**src/rtl/uart_pkg.sv**
```systemverilog
// Shared UART definitions: FSM state encodings, frame width and the default bit period
// used by both the receiver and the transmitter.
package uart_pkg;

    typedef enum logic [1:0] {
        UART_STATE_IDLE  = 2'd0,
        UART_STATE_START = 2'd1,
        UART_STATE_DATA  = 2'd2,
        UART_STATE_STOP  = 2'd3
    } uart_state_t;

    localparam int UART_DATA_BITS = 8;

    // 115200 baud from a 125 MHz system clock
    localparam int UART_DEFAULT_BAUD_LENGTH = 125000000 / 115200;

endpackage

```
**src/rtl/uart_bit_timer.sv**
```systemverilog
// Bit-period timer: counts 0..BAUD_LENGTH_IN_CYCLES-1 and wraps, flagging the half-bit
// and last-cycle points. Shared between the UART receiver and transmitter.
module uart_bit_timer
    import uart_pkg::*;
#(
    parameter int BAUD_LENGTH_IN_CYCLES = UART_DEFAULT_BAUD_LENGTH
) (
    input  logic sysclk,
    input  logic rst,
    input  logic clear,
    output logic half_tick,
    output logic full_tick
);

    localparam int CNT_W = $clog2(BAUD_LENGTH_IN_CYCLES) + 1;
    localparam logic [CNT_W-1:0] HALF_LAST = CNT_W'(BAUD_LENGTH_IN_CYCLES / 2 - 1);
    localparam logic [CNT_W-1:0] FULL_LAST = CNT_W'(BAUD_LENGTH_IN_CYCLES - 1);

    logic [CNT_W-1:0] count;

    always_ff @(posedge sysclk) begin
        if (rst || clear || full_tick) begin
            count <= '0;
        end else begin
            count <= count + CNT_W'(1);
        end
    end

    assign half_tick = (count == HALF_LAST);
    assign full_tick = (count == FULL_LAST);

endmodule

```
**src/rtl/uart_rx.sv**
```systemverilog
// 8N1 UART receiver: synchronises the serial pin, samples each bit mid-period and hands
// bytes to the consumer through a one-entry valid/ready holding register.
module uart_rx
    import uart_pkg::*;
#(
    parameter int BAUD_LENGTH_IN_CYCLES = UART_DEFAULT_BAUD_LENGTH,
    parameter int SYNC_STAGES           = 2
) (
    input  logic                      sysclk,
    input  logic                      rst,
    input  logic                      UART_RX,
    output logic [UART_DATA_BITS-1:0] data_out,
    output logic                      data_valid,
    input  logic                      data_ready,
    output logic                      busy,
    output logic                      framing_error,
    output logic                      overrun
);

    localparam logic [2:0] LAST_BIT = 3'(UART_DATA_BITS - 1);

    logic [SYNC_STAGES-1:0]    sync_ff;
    logic                      rx_s;
    logic                      rx_prev;
    uart_state_t               state;
    uart_state_t               state_next;
    logic [2:0]                bit_idx;
    logic [UART_DATA_BITS-1:0] shift_reg;
    logic                      timer_clear;
    logic                      half_tick;
    logic                      full_tick;
    logic                      stop_sample;

    // Synchroniser and edge-detect history reset to the idle (high) line level
    always_ff @(posedge sysclk) begin
        if (rst) begin
            sync_ff <= '1;
            rx_prev <= 1'b1;
        end else begin
            sync_ff <= {sync_ff[SYNC_STAGES-2:0], UART_RX};
            rx_prev <= rx_s;
        end
    end

    assign rx_s = sync_ff[SYNC_STAGES-1];

    always_ff @(posedge sysclk) begin
        if (rst) begin
            state <= UART_STATE_IDLE;
        end else begin
            state <= state_next;
        end
    end

    always_comb begin
        state_next = state;
        case (state)
            UART_STATE_IDLE:  if (rx_prev && !rx_s) state_next = UART_STATE_START;
            UART_STATE_START: if (half_tick) state_next = rx_s ? UART_STATE_IDLE : UART_STATE_DATA;
            UART_STATE_DATA:  if (full_tick && bit_idx == LAST_BIT) state_next = UART_STATE_STOP;
            UART_STATE_STOP:  if (full_tick) state_next = UART_STATE_IDLE;
            default:          state_next = UART_STATE_IDLE;
        endcase
    end

    // Timer is held at zero while idle so it never wraps between frames
    assign timer_clear = (state_next != state) || (state == UART_STATE_IDLE);
    assign stop_sample = (state == UART_STATE_STOP) && full_tick;
    assign busy        = (state != UART_STATE_IDLE);

    uart_bit_timer #(
        .BAUD_LENGTH_IN_CYCLES(BAUD_LENGTH_IN_CYCLES)
    ) u_bit_timer (
        .sysclk   (sysclk),
        .rst      (rst),
        .clear    (timer_clear),
        .half_tick(half_tick),
        .full_tick(full_tick)
    );

    always_ff @(posedge sysclk) begin
        if (rst) begin
            bit_idx       <= '0;
            shift_reg     <= '0;
            data_out      <= '0;
            data_valid    <= 1'b0;
            framing_error <= 1'b0;
            overrun       <= 1'b0;
        end else begin
            framing_error <= stop_sample && !rx_s;
            overrun       <= stop_sample && rx_s && data_valid && !data_ready;

            if (state == UART_STATE_START) begin
                bit_idx <= '0;
            end else if (state == UART_STATE_DATA && full_tick) begin
                shift_reg <= {rx_s, shift_reg[UART_DATA_BITS-1:1]};
                bit_idx   <= bit_idx + 3'd1;
            end

            // A fresh byte may replace one being accepted this same cycle
            if (stop_sample && rx_s && (!data_valid || data_ready)) begin
                data_out   <= shift_reg;
                data_valid <= 1'b1;
            end else if (data_valid && data_ready) begin
                data_valid <= 1'b0;
            end
        end
    end

endmodule

```
**config.mk**
```make
export PLATFORM = asap7
export DESIGN_NAME = uart_rx
export DESIGN_NICKNAME = d
export VERILOG_FILES = /design/src/rtl/uart_pkg.sv /design/src/rtl/uart_bit_timer.sv /design/src/rtl/uart_rx.sv
export SDC_FILE = /design/constraint.sdc
export NUM_CORES = 1
export LEC_CHECK = 0
export BUFFER_PORTS_ARGS = -buffer_cell BUFx4_ASAP7_75t_R
export CAP_MARGIN = 25
export CORE_UTILIZATION = 40
export CORNER = WC
export CTS_CLUSTER_SIZE = 8
export DETAILED_ROUTE_END_ITERATION = 10
export SYNTH_ARGS = -nofsm -noshare
export SYNTH_HDL_FRONTEND = slang
export SYNTH_SLANG_ARGS = --single-unit
```
**constraint.sdc**
```tcl
# times in ps, capacitances in fF
create_clock -name sysclk -period 620 [get_ports sysclk]
set_input_delay 62 -clock sysclk [delete_from_list [all_inputs] [get_ports sysclk]]
set_output_delay 62 -clock sysclk [all_outputs]
set_load 0.5 [all_outputs]
```
==> results of run 1 <==
-- worst max path at each step --
stage | end | cells after the start
floorplan | u_bit_timer.count[11] | 6
global placement | u_bit_timer.count[11] | 5
detailed placement | u_bit_timer.count[11] | 5
CTS | u_bit_timer.count[11] | 5
global route | bit_idx[1] | 5
finish | u_bit_timer.count[11] | 5
-- metal layers --
layer  share of wire (%)  wire (µm)
M7                     0          0
M6                     0          0
M5                   1.7          6
M4                   8.9         32
M3                    45        162
M2                    44        159
-- power by group --
group          leakage, nW    total, W  internal [W]  switching (W)
registers              100   0.0000590     0.0000585    0.000000427
clock network         17.4   0.0000410     0.0000223      0.0000186
logic                  259  0.00000308    0.00000129     0.00000154
total                  376    0.000103     0.0000821      0.0000206
-- layout by cell type (no fill, tap or decap) --
cell type	synthesis	layout
AO21x1_ASAP7_75t_R	4	4
DFFHQNx1_ASAP7_75t_R	39	39
AOI211x1_ASAP7_75t_R	1	1
OR3x1_ASAP7_75t_R	17	17
NOR2x1_ASAP7_75t_R	4	4
OA211x2_ASAP7_75t_R	18	18
OA21x2_ASAP7_75t_R	3	3
AND2x2_ASAP7_75t_R	4	4
AOI21x1_ASAP7_75t_R	1	1
NOR3x1_ASAP7_75t_R	1	1
BUFx2_ASAP7_75t_R	23	5
INVx1_ASAP7_75t_R	34	34
OR2x2_ASAP7_75t_R	3	3
NAND2x1_ASAP7_75t_R	19	19
AND4x1_ASAP7_75t_R	1	1
OR5x1_ASAP7_75t_R	2	2
XOR2x2_ASAP7_75t_R	3	3
AOI22x1_ASAP7_75t_R	1	1
NAND3x1_ASAP7_75t_R	1	1
AND3x1_ASAP7_75t_R	10	10
AND5x1_ASAP7_75t_R	2	2
OAI22x1_ASAP7_75t_R	1	1
OR2x4_ASAP7_75t_R	1	1
BUFx4_ASAP7_75t_R	0	15
OAI21x1_ASAP7_75t_R	3	3
BUFx10_ASAP7_75t_R	0	3
OR4x2_ASAP7_75t_R	4	4
OR4x1_ASAP7_75t_R	3	3
AND2x4_ASAP7_75t_R	1	1
-- cells by family (layout without fill, tap and decap cells) --
| group | after synthesis | after routing | synth area share (%) |
|---|---|---|---|
| flops | 39 | 39 | 43.84 |
| buf+inv | 60 | 57 | 13.43 |
| compound gates | 32 | 32 | 14.22 |
| xor+xnor | 3 | 3 | 1.855 |
| simple gates | 73 | 73 | 26.64 |
-- metrics by stage --
step	setup WS, ps	area, µm²
after floorplan	158.2	25.94
after detailed placement	134.6	27.16
after CTS	126.7	28.14
final	123.1	28.14
after global routing	114.2	28.14
after global placement	138.2	27.16
-- cell type report --
cell class	instances	area (µm²)	area share [%]
Tap cell	58	1.691	6.010
Timing Repair Buffer	15	1.531	5.440
Clock buffer	8	0.9769	3.472
Multi-Input combinational cell	108	11.08	39.38
Sequential cell	39	11.37	40.41
Inverter	34	1.487	5.285
-- worst reg2reg max path: stages (launching register included) --
cell	delay, ps
DFFHQNx1_ASAP7_75t_R	126
OR4x2_ASAP7_75t_R	92
OR4x2_ASAP7_75t_R	90
OR5x1_ASAP7_75t_R	86
XOR2x2_ASAP7_75t_R	57
AND2x4_ASAP7_75t_R	26
==> results by stage, run 1 <==
CTS:
- In this run the post-CTS setup repair buffer count came out at 0.
- The number of clock sinks is 39.
- The tree is rooted in a BUFx2_ASAP7_75t_R.
- The clock tree synthesis step divided the H-tree into 2 levels.
- The clock tree from TritonCTS is built.
- TritonCTS created 5 clock buffers.
- The quantity of gates resized following cts is 0.
- The maximum buffer depth of the clock tree is 2.
- After clock tree synthesis, the flow added hold-fix buffers numbering 0.
- The later pin in the worst-skew pair is clocked with a latency of approximately 79 ps.
- Clock-pin slew was measured on the worst setup and hold paths at approximately 53 ps.

Worst setup path:
- The register-to-register setup slack is between 100 and 150 ps.
- The most numerous cell type found on the critical path is OR4x2_ASAP7_75t_R.
- The reg-to-reg critical path startpoint is u_bit_timer.count[0].
- Walking the worst path, the cells encountered are OR4x2 -> OR4x2 -> OR5x1 -> XOR2x2 -> AND2x4.
- The type of the worst setup path is flip-flop to flip-flop.
- On the critical path, the stage with the largest delay is an instance of DFFHQNx1_ASAP7_75t_R.
- In this run the worst setup path begins at u_bit_timer.count[0].
- STA puts the critical path data required time at between 600 and 700 ps.
- Together, buffers and inverters on the worst path number 0.
- The endpoint of the most critical register-to-register path is u_bit_timer.count[11].
- STA classifies the critical path startpoint as a flip-flop.
- Along the worst path, the maximum fanout reaches 8.
- The cell family contributing the most delay on the critical path is simple AND/OR/NAND/NOR gates.
- At the worst endpoint, the arrival time is 555 ps.
- The count of cells along the worst register-to-register path is 5.
- In this design, the stage delay of the slowest critical-path cell is between 100 and 150 ps.
- The capturing element type of the critical path is a flip-flop.

Global route:
- The first-pass GRT wire length is 619 µm.
- The pin count of the biggest net entering global routing is 21.
- For this run, global-route usage on M3 was measured as 8.454%.
- The via count of the first global-routing pass is 1467.
- The most used routing layer in global routing is M2.
- The M2 usage is between 10% and 20%.
- Summed over all layers, the global routing overflow is 0.
- The fraction of M4 tracks used by global routing is around 2.1%.
- The overall global routing resource usage is 4.699%.

Floorplanning:
- For this design the top-level I/O count stands at 16.
- The die extent in x is 10.05 µm.
- The cell row count is 29.
- In this run the vertical extent of the chip is about 10 µm.
- The floorplan step defined a core boundary enclosing between 60 and 70 µm².
- For this configuration, the core starts out at a cell density of roughly two fifths.
- The die area is about 100 µm².

Placement:
- The cell total after placement is between 200 and 300.
- Summed over all nets, the half-perimeter wirelength after detailed placement is between 200 and 300 µm.
- The placer congestion estimate is slightly below 0.5.
- The number of I/O port buffers is 15.

Logic synthesis:
- The synthesis-stage register bit count is 39.
- The top cell type by area accounts for between 40% and 50% of the synthesized area.
- Summing every instance area after synthesis gives approximately 26 µm².
- The synthesized area per cell is about 0.13 µm².
- The cell count after synthesis came out at slightly above 200.
- In the synthesized netlist the async set-or-reset flop fraction comes to 0%.
- For this run, the number of Yosys warnings is 1.
- Sorting the synthesized cells by area gives the leading types as DFFHQNx1_ASAP7_75t_R 44%, OA211x2_ASAP7_75t_R 8.1%, BUFx2_ASAP7_75t_R 6.5%.
- Ranked by instance count, the synthesized netlist is headed by 39 x DFFHQNx1_ASAP7_75t_R, 34 x INVx1_ASAP7_75t_R, 23 x BUFx2_ASAP7_75t_R.
- The synthesized design spends more area on one cell type than any other, namely DFFHQNx1_ASAP7_75t_R.
- The most used flip-flop cell after synthesis is DFFHQNx1_ASAP7_75t_R.
- Synthesis produced a netlist with a net count of approximately 210.
- Sequential cells were found to cover between 40% and 50% of the synthesized design area.
- Among all cell types in the netlist, the one instantiated most often is DFFHQNx1_ASAP7_75t_R.
- The count of distinct cell types in the synthesized netlist is 29.

Detailed routing:
- The wire length per cell after detailed routing is 1.374 µm.
- The number of routed nets with antenna violations is 0.
- The routed design has 360 µm of wire.
- After detailed routing, the number of vias per cell comes to 5.981.
- For this block, the initial DRC count from the detailed router was 37.
- The detailed router placed between 1.5k and 2k vias in this run.
- The detailed-routing iteration count for the pre-antenna-repair pass is 2.
- In the routed design, unresolved DRC markers number 0.

Timing:
- Derived from the worst setup path, the maximum achievable clock frequency is ~2.0 GHz.
- Setup repair after global routing left no endpoint under its margin.
- The final critical delay including setup and external delays is 496.9 ps.
- The worst slew slack as a fraction of its limit is 30.83%.
- At the pin with the least slew margin, the transition time is between 200 and 250 ps.
- The maximum clock skew at final layout is between 7 and 8 ps.
- The hold violation count in the final report is 0.
- The aggregate negative setup slack is 0 ps.
- The minimum hold slack is ~6.4 ps.
- The final period utilization is 80.14%.
- Setup violations remaining at the end of the flow were counted as 0.
- The number of pins with negative max-slew slack in the final report came to 0.

Cells and area:
- The number of cells in the finished layout apart from fillers is 262.
- The area growth from synthesis to layout is 8.487%.
- The register with the most flip-flops in the layout has 12 of them.
- Cells fill 44.97% of the core in the end.
- The number of antenna repair diodes is 0.
- The number of nets at the end of the flow is 207.
- After filler insertion, the fill cell instance count of the layout stands at 311.
- Cells with a size suffix above 1 make up between 20% and 30% of the layout.

Pwr:
- The maximum ir drop on the vdd rail is between 0.0008 and 0.0009 V.
- After layout, the design draws a total of approximately 0.0001 W.
- Dividing total power by cell area gives a power density of approximately 3700 nW/µm².
- The static leakage power is roughly 380 nW.

Min path:
- The number of cells traversed by the worst hold path is 2.
- The class of the tightest hold or removal check is input port to flip-flop.
- The worst hold path begins at rst.
- The worst hold path terminates at data_valid.

Status:
- The run finished with clean final reports.

Run:
- The tool flagged a number of max-cap violations equal to 0.
(Power assumes the default switching activity.)
==> run 2: changes to the inputs <==
==> constraint.sdc (replaced) <==
# times in ps, capacitances in fF
create_clock -name sysclk -period 510 [get_ports sysclk]
set_input_delay 51 -clock sysclk [delete_from_list [all_inputs] [get_ports sysclk]]
set_output_delay 51 -clock sysclk [all_outputs]
set_load 0.5 [all_outputs]
==> run 2 against run 1 <==
Wire length grew 0.56%. First-iteration DRC count grew 95%. Power grew 13%. Worst setup slack lost 74 ps. Sequential share of layout area shrank 0.33 points. Fmax grew 7.7%. Worst hold slack gained 3.1 ps. Critical path type unchanged. Highest routed layer unchanged.
==> results by stage, run 2 (synthesis results as in run 1) <==
Status:
- The flow ran to the end, and the final reports show no timing, DRC or antenna violations.

Cells and area:
- The number of flip-flops in the largest register is 12.
- The post-route netlist has between 30% and 40% of its cells at a drive strength greater than 1.
- Leaving out fill and tap cells, the most frequent cell in the layout is DFFHQNx1_ASAP7_75t_R.
- The repair_antennas step left the layout with diodes totalling 0.
- The layout has between 300 and 400 filler cells.
- The signed area change from the synthesized netlist to the final layout is 9.387%.
- The number of nets at the end of the flow is 213.
- The library cells used most frequently in the layout, excluding fill and tap cells, are 39 x DFFHQNx1_ASAP7_75t_R, 34 x INVx1_ASAP7_75t_R, 19 x NAND2x1_ASAP7_75t_R.

Global route:
- The pin count of the biggest net entering global routing is 20.
- The via count of the first global-routing pass is 1415.
- The most used routing layer in global routing is M2.
- Global routing used 11.18% of the available M2 tracks.
- For this run, global-route usage on M3 was measured as slightly above 8%.
- The first-pass GRT wire length is between 600 and 700 µm.
- Across every metal layer, demand over resource in global routing totals between 4 and 5%.
- Summed over all layers, the global routing overflow is 0.
- Global routing consumed, on the M4 layer, roughly 2.2% of the routing resources.

Worst setup path:
- Data arrives at the worst endpoint at 526 ps.
- The cell family contributing the most delay on the critical path is simple AND/OR/NAND/NOR gates.
- STA classifies the critical path startpoint as a flip-flop.
- The signal on the critical path passes through OR4x2 -> OR4x2 -> OR5x1 -> XOR2x2 -> AND2x4.
- The stage delay of the slowest cell on the critical path is roughly 100 ps.
- For this design, the slowest cell found on the critical path is DFFHQNx1_ASAP7_75t_R.
- The highest net fanout along the worst path is 6.
- The combined buffer and inverter count along the critical path is 0.
- The worst setup path is of the flip-flop to flip-flop kind.
- At the worst endpoint, the required time is between 500 and 600 ps.
- The capturing element type of the critical path is a flip-flop.
- By instance count, the cell type seen most on the critical path is OR4x2_ASAP7_75t_R.

CTS:
- The root buffer cell is BUFx2_ASAP7_75t_R.
- TritonCTS built the clock tree.
- The quantity of gates resized following cts is 0.
- The clock latency of the later-clocked register in the worst-skew pair is approximately 80 ps.
- The clock-pin transition on the worst setup and hold timing paths is between 50 and 60 ps.
- Clock tree synthesis found a total of 39 sinks.
- In this run the number of H-tree levels came out at 2.
- The maximum buffer depth of the clock tree is 2.
- The number of buffers added by the clock tree synthesis step is 5.

Floorplanning:
- The count of boundary I/O pins is 16.
- The die extent in x is 10.05 µm.
- The die boundary height is about 10 µm.
- After floorplanning, the core was divided into 29 placement rows.
- Once the floorplan was initialized, standard cells occupied roughly two fifths of the core.
- After floorplanning, the core was sized to cover roughly 63 µm².
- The die covers approximately 100 µm².

Timing:
- Summed over all failing endpoints, the final setup total negative slack is 0 ps.
- The hold violation count in the final report is 0.
- The worst slew slack as a fraction of its limit is approximately 50%.
- The maximum clock skew at final layout is around 8.6 ps.
- Setup repair after global routing left no endpoint under its margin.
- Setup violations remaining at the end of the flow were counted as 0.
- For the pin with the worst max-slew slack, the measured transition is between 150 and 200 ps.
- The least setup slack across all paths after layout is 48.64 ps.
- The number of pins with negative max-slew slack in the final report is 0.
- The final critical delay including setup and external delays is 461.4 ps.
- The timing-limited maximum frequency is between 2 and 2.5 GHz.
- Of the available clock period, the critical path in the final layout requires about nine tenths.

Detailed routing:
- The wire length per cell after detailed routing is approximately 1.4 µm.
- The wire length on M2 is ~170 µm.
- Summing over every cut layer, the via total after detailed routing is 1548.
- The number of routed nets with antenna violations is 0.
- The detailed-routing iteration count for the pre-antenna-repair pass is 3.
- For this block, the initial DRC count from the detailed router was 72.
- For this run, design rule violations remaining after detail routing come to 0.
- The average via count per standard cell is 5.776.
- The total wire length is 362 µm.
- The M3 wirelength from detailed routing is between 150 and 200 µm.
- Summed over all nets, wire length on M4 after detailed routing comes to 23 µm.

Placement:
- Summed over all nets, the half-perimeter wirelength after detailed placement is ~260 µm.
- Input and output buffers added on the ports amount to 15.
- The placer congestion estimate is 0.4957.
- The worst setup slack before clock tree synthesis is 51.53 ps.

Run:
- Max-cap violations in this run came to 0.

Pwr:
- The worst-case IR drop observed on VDD is approximately 0.0010 V.
- The total power per unit cell area is around 4100 nW/µm².
- In this run the static leakage power is 379.4 nW.

Min path:
- The min-delay analysis places its worst path in the category input port to flip-flop.
[run 2: power by group]
| group | total (W) | internal (W) | leakage [nW] | switching [W] |
|---|---|---|---|---|
| combinational | 0.00000411 | 0.00000177 | 267 | 0.00000207 |
| sequential | 0.0000716 | 0.0000711 | 100 | 0.000000397 |
| clock | 0.0000405 | 0.0000177 | 11.9 | 0.0000227 |
[run 2: repair_timing]
action / CTS / global route
setup buffers: 0 / 0
hold buffers: 1 / 0
hold endpoints to repair: 1 / 0
[run 2: through the flow]
step | cells | utilization (%) | hold slack (ps) | power (W) | cell area, µm²
3_5_place_dp | 259 | 44.01 | 71.58 | 0.00007876 | 27.54
3_3_place_gp | 259 | 44.01 | 71.56 | 0.00007878 | 27.54
4_1_cts | 268 | 45.34 | 7.543 | 0.0001170 | 28.37
5_1_grt | 268 | 45.34 | 3.547 | 0.0001194 | 28.37
6_report | 268 | 45.34 | 9.465 | 0.0001162 | 28.37
2_1_floorplan | 207 | - | 67.36 | 0.00007792 | 25.94
[run 2: path summary, 6_finish.rpt]
path	startpoint	end	slack, ps	cells after the start
max	u_bit_timer.count[3]	u_bit_timer.count[11]	49	5
min reg2reg	sync_ff[0]	sync_ff[1]	71	1
min	UART_RX	sync_ff[0]	9	2
max reg2reg	u_bit_timer.count[3]	u_bit_timer.count[11]	49	5
[run 2: cell type report]
class / instances / area, µm² / area share (%)
Clock buffer: 7 / 0.6853 / 2.415
Clock inverter: 1 / 0.07290 / 0.2569
Inverter: 34 / 1.487 / 5.242
Multi-Input combinational cell: 108 / 11.08 / 39.05
Sequential cell: 39 / 11.37 / 40.08
Tap cell: 58 / 1.691 / 5.961
Timing Repair Buffer: 21 / 1.983 / 6.989
[run 2: metal layers]
| layer | vias up | part of all wire, % |
|---|---|---|
| M2 | 828 | 46 |
| M6 | 0 | 0 |
| M1 | 674 | - |
| M4 | 9 | 6.4 |
| M5 | 0 | 2.2 |
| M3 | 37 | 45 |
| M7 | - | 0 |
==> run 3: changes to the inputs <==
--- a/config.mk
+++ b/config.mk
@@ -7,10 +7,11 @@
 export LEC_CHECK = 0
 export BUFFER_PORTS_ARGS = -buffer_cell BUFx4_ASAP7_75t_R
 export CAP_MARGIN = 25
-export CORE_UTILIZATION = 40
+export CORE_UTILIZATION = 50
 export CORNER = WC
 export CTS_CLUSTER_SIZE = 8
 export DETAILED_ROUTE_END_ITERATION = 10
+export PLACE_DENSITY = 0.7
 export SYNTH_ARGS = -nofsm -noshare
 export SYNTH_HDL_FRONTEND = slang
 export SYNTH_SLANG_ARGS = --single-unit
==> run 3 against run 2 <==
Worst setup slack got worse by 4.1 ps. Worst hold slack better by 2.5 ps. Clock skew rose by 1.2 ps. Sequential cell count is the same. Register-to-register slack got worse by 4 ps. Global-route usage up 1.1 points. Largest cell class unchanged. Highest routed layer unchanged.
==> results by stage, run 3 (synthesis results as in run 1) <==
Floorplanning:
- The die covers between 80 and 90 µm².
- The floorplan has 26 rows.
- The die is ~9.2 µm tall.
- After floorplanning, the core was sized to cover about 50 µm².
- 16 I/O pins were placed.
- The die extent in x is roughly 9 µm.
- The starting utilization of the core area is between 50% and 60%.

Detailed routing:
- The routed wire length on M4 is about 31 µm.
- The detailed-routing iteration count for the pre-antenna-repair pass is 3.
- After detailed routing, the number of remaining DRC violations is 0.
- The wire length per cell after detailed routing is around 1.4 µm.
- Summing over every cut layer, the via total after detailed routing is about 1.6k.
- The total wire length is between 300 and 400 µm.
- In the final routing, the length of wire on M2 measures 145 µm.
- The number of routed nets with antenna violations is 0.
- Summed over all nets, wire length on M3 after detailed routing comes to ~190 µm.
- Dividing the detail-routed via count by the number of cells gives ~6.3.
- The number of design-rule violations left by the first detailed-router iteration is 50.

Timing:
- The hold violation count in the final report is 0.
- The number of pins with negative max-slew slack in the final report came to 0.
- Dividing the final minimum period by the clock period gives between 90 and 100%.
- For the pin with the worst max-slew slack, the measured transition is about 160 ps.
- The final setup violation count is 0.
- Setup repair after global routing left no endpoint under its margin.
- Timing would allow up to around 2.1 GHz.
- Across the routed clock network, the largest skew measured is slightly below 10 ps.
- Measured against its own limit, the worst slew margin works out to roughly half.
- After layout, the minimum clock period comes to 465.4 ps.
- Summed over all failing endpoints, the final setup total negative slack is 0 ps.

Global route:
- The via count of the first global-routing pass was around 1.5k.
- The pin count of the biggest net entering global routing is 20.
- The overall global routing resource usage is 5.694%.
- The total grt overflow is 0.
- The first-pass GRT wire length is between 600 and 700 µm.

Cells and area:
- Compared with the post-synthesis result, the final layout area differs by 8.937%.
- The most frequent standard cell in the layout excluding fill and tap cells is DFFHQNx1_ASAP7_75t_R.
- The number of nets at the end of the flow is 214.
- The number of flip-flops in the largest register is 12.
- After routing the design area is around 28 µm².
- The fraction of layout cells with a size suffix above 1 is a little under a third.
- The filler cells instantiated in the layout total approximately 250.
- The number of antenna diodes in the final layout is 0.
- The top cell types in the final layout, fill and taps aside, are 39 x DFFHQNx1_ASAP7_75t_R, 34 x INVx1_ASAP7_75t_R, 19 x NAND2x1_ASAP7_75t_R.

CTS:
- The maximum buffer depth of the clock tree is 2.
- Clock tree synthesis inserted a total of 5 buffers.
- The H-tree depth reported by CTS is 2.
- The quantity of hold-fixing buffers added after cts is 1.
- After clock tree synthesis, the clock-pin slew on the worst setup and hold paths is 55 ps.
- The number of setup buffers added after CTS is 0.
- The number of clock sinks is 39.
- The clock latency of the later-clocked register in the worst-skew pair is between 70 and 80 ps.
- After clock tree synthesis, the repair step resized 0 gates.
- Clock tree synthesis selected as its root buffer the cell BUFx2_ASAP7_75t_R.
- The clock tree from TritonCTS is built.

Worst setup path:
- Data on the critical path is required at its endpoint by around 570 ps.
- The type of the worst setup path is flip-flop to flip-flop.
- STA classifies the critical path endpoint as a flip-flop.
- The arrival time at the worst endpoint is between 500 and 600 ps.
- STA classifies the critical path startpoint as a flip-flop.
- Along the worst path, the maximum fanout reaches 18.

Placement:
- The number of I/O port buffers is 15.
- The total placed instance area is roughly 27 µm².
- Detailed placement finished with a half-perimeter wire length of 290.7 µm.
- The congestion estimate from routability-driven global placement came to 0.5313.

Run:
- Max-cap violations in this run came to 0.

Status:
- The run finished with clean final reports.

Pwr:
- For this design the ratio of total power to cell area is 4109 nW/µm².
- The maximum ir drop on the vdd rail is around 0.0010 V.
- The static leakage power is 380.2 nW.

Min path:
- The worst hold path belongs to the class input port to flip-flop.
run 3: changes by cell type in the layout (fill, tap and decap cells not counted):
cell	before	now
BUFx3_ASAP7_75t_R	1	0
BUFx2_ASAP7_75t_R	10	12
run 3: stage by stage:
stage	util (%)	power (W)	cells	hold WS (ps)	worst slack (ps)
floorplan	-	0.00007792	207	67.36	48.23
global placement	54.81	0.00007867	254	67.91	55.63
detailed placement	54.81	0.00007872	254	69.19	50.03
CTS	56.47	0.0001165	263	9.884	46.08
global route	56.47	0.0001189	263	5.655	30.23
finish	56.47	0.0001161	263	12.01	44.56
run 3: worst max-delay path, stage by stage, from the launching register on:
cell and delay (ps):
DFFHQNx1_ASAP7_75t_R 90, BUFx2_ASAP7_75t_R 49, INVx1_ASAP7_75t_R 18, OR5x1_ASAP7_75t_R 70
OR4x1_ASAP7_75t_R 61, BUFx2_ASAP7_75t_R 67, NOR2x1_ASAP7_75t_R 46, OA21x2_ASAP7_75t_R 43
run 3: worst paths after layout:
path / start / end / slack [ps] / cells after the start
setup / recovery: u_bit_timer.count[0] / bit_idx[1] / 45 / 7
hold reg to reg: sync_ff[0] / sync_ff[1] / 68 / 1
setup reg to reg: u_bit_timer.count[0] / bit_idx[1] / 45 / 7
hold / removal: UART_RX / sync_ff[0] / 12 / 2
run 3: per-layer routing:
layer	global-route usage [%]	share of wire [%]	vias up
M5	1.590	1.9	0
M7	0	0	-
M6	0	0	0
M3	11.42	51	89
M4	2.235	8.3	10
M2	12.40	39	873
M1	-	-	676
run 3: layout make-up:
cell class              instances  area (µm²)  area share, %
flip-flops and latches         39       11.37          40.25
multi-input cells             108       11.08          39.22
repair buffers                 22       2.041          7.224
well taps                      52       1.516          5.366
inverters                      34       1.487          5.263
clock buffers                   7      0.6853          2.425
clock inverters                 1     0.07290         0.2580
run 3: report_power, final:
group | internal, W | switching, W | total, W
combinational | 0.00000177 | 0.00000206 | 0.00000410
sequential | 0.0000711 | 0.000000380 | 0.0000716
clock | 0.0000177 | 0.0000227 | 0.0000404
total | 0.0000906 | 0.0000251 | 0.000116
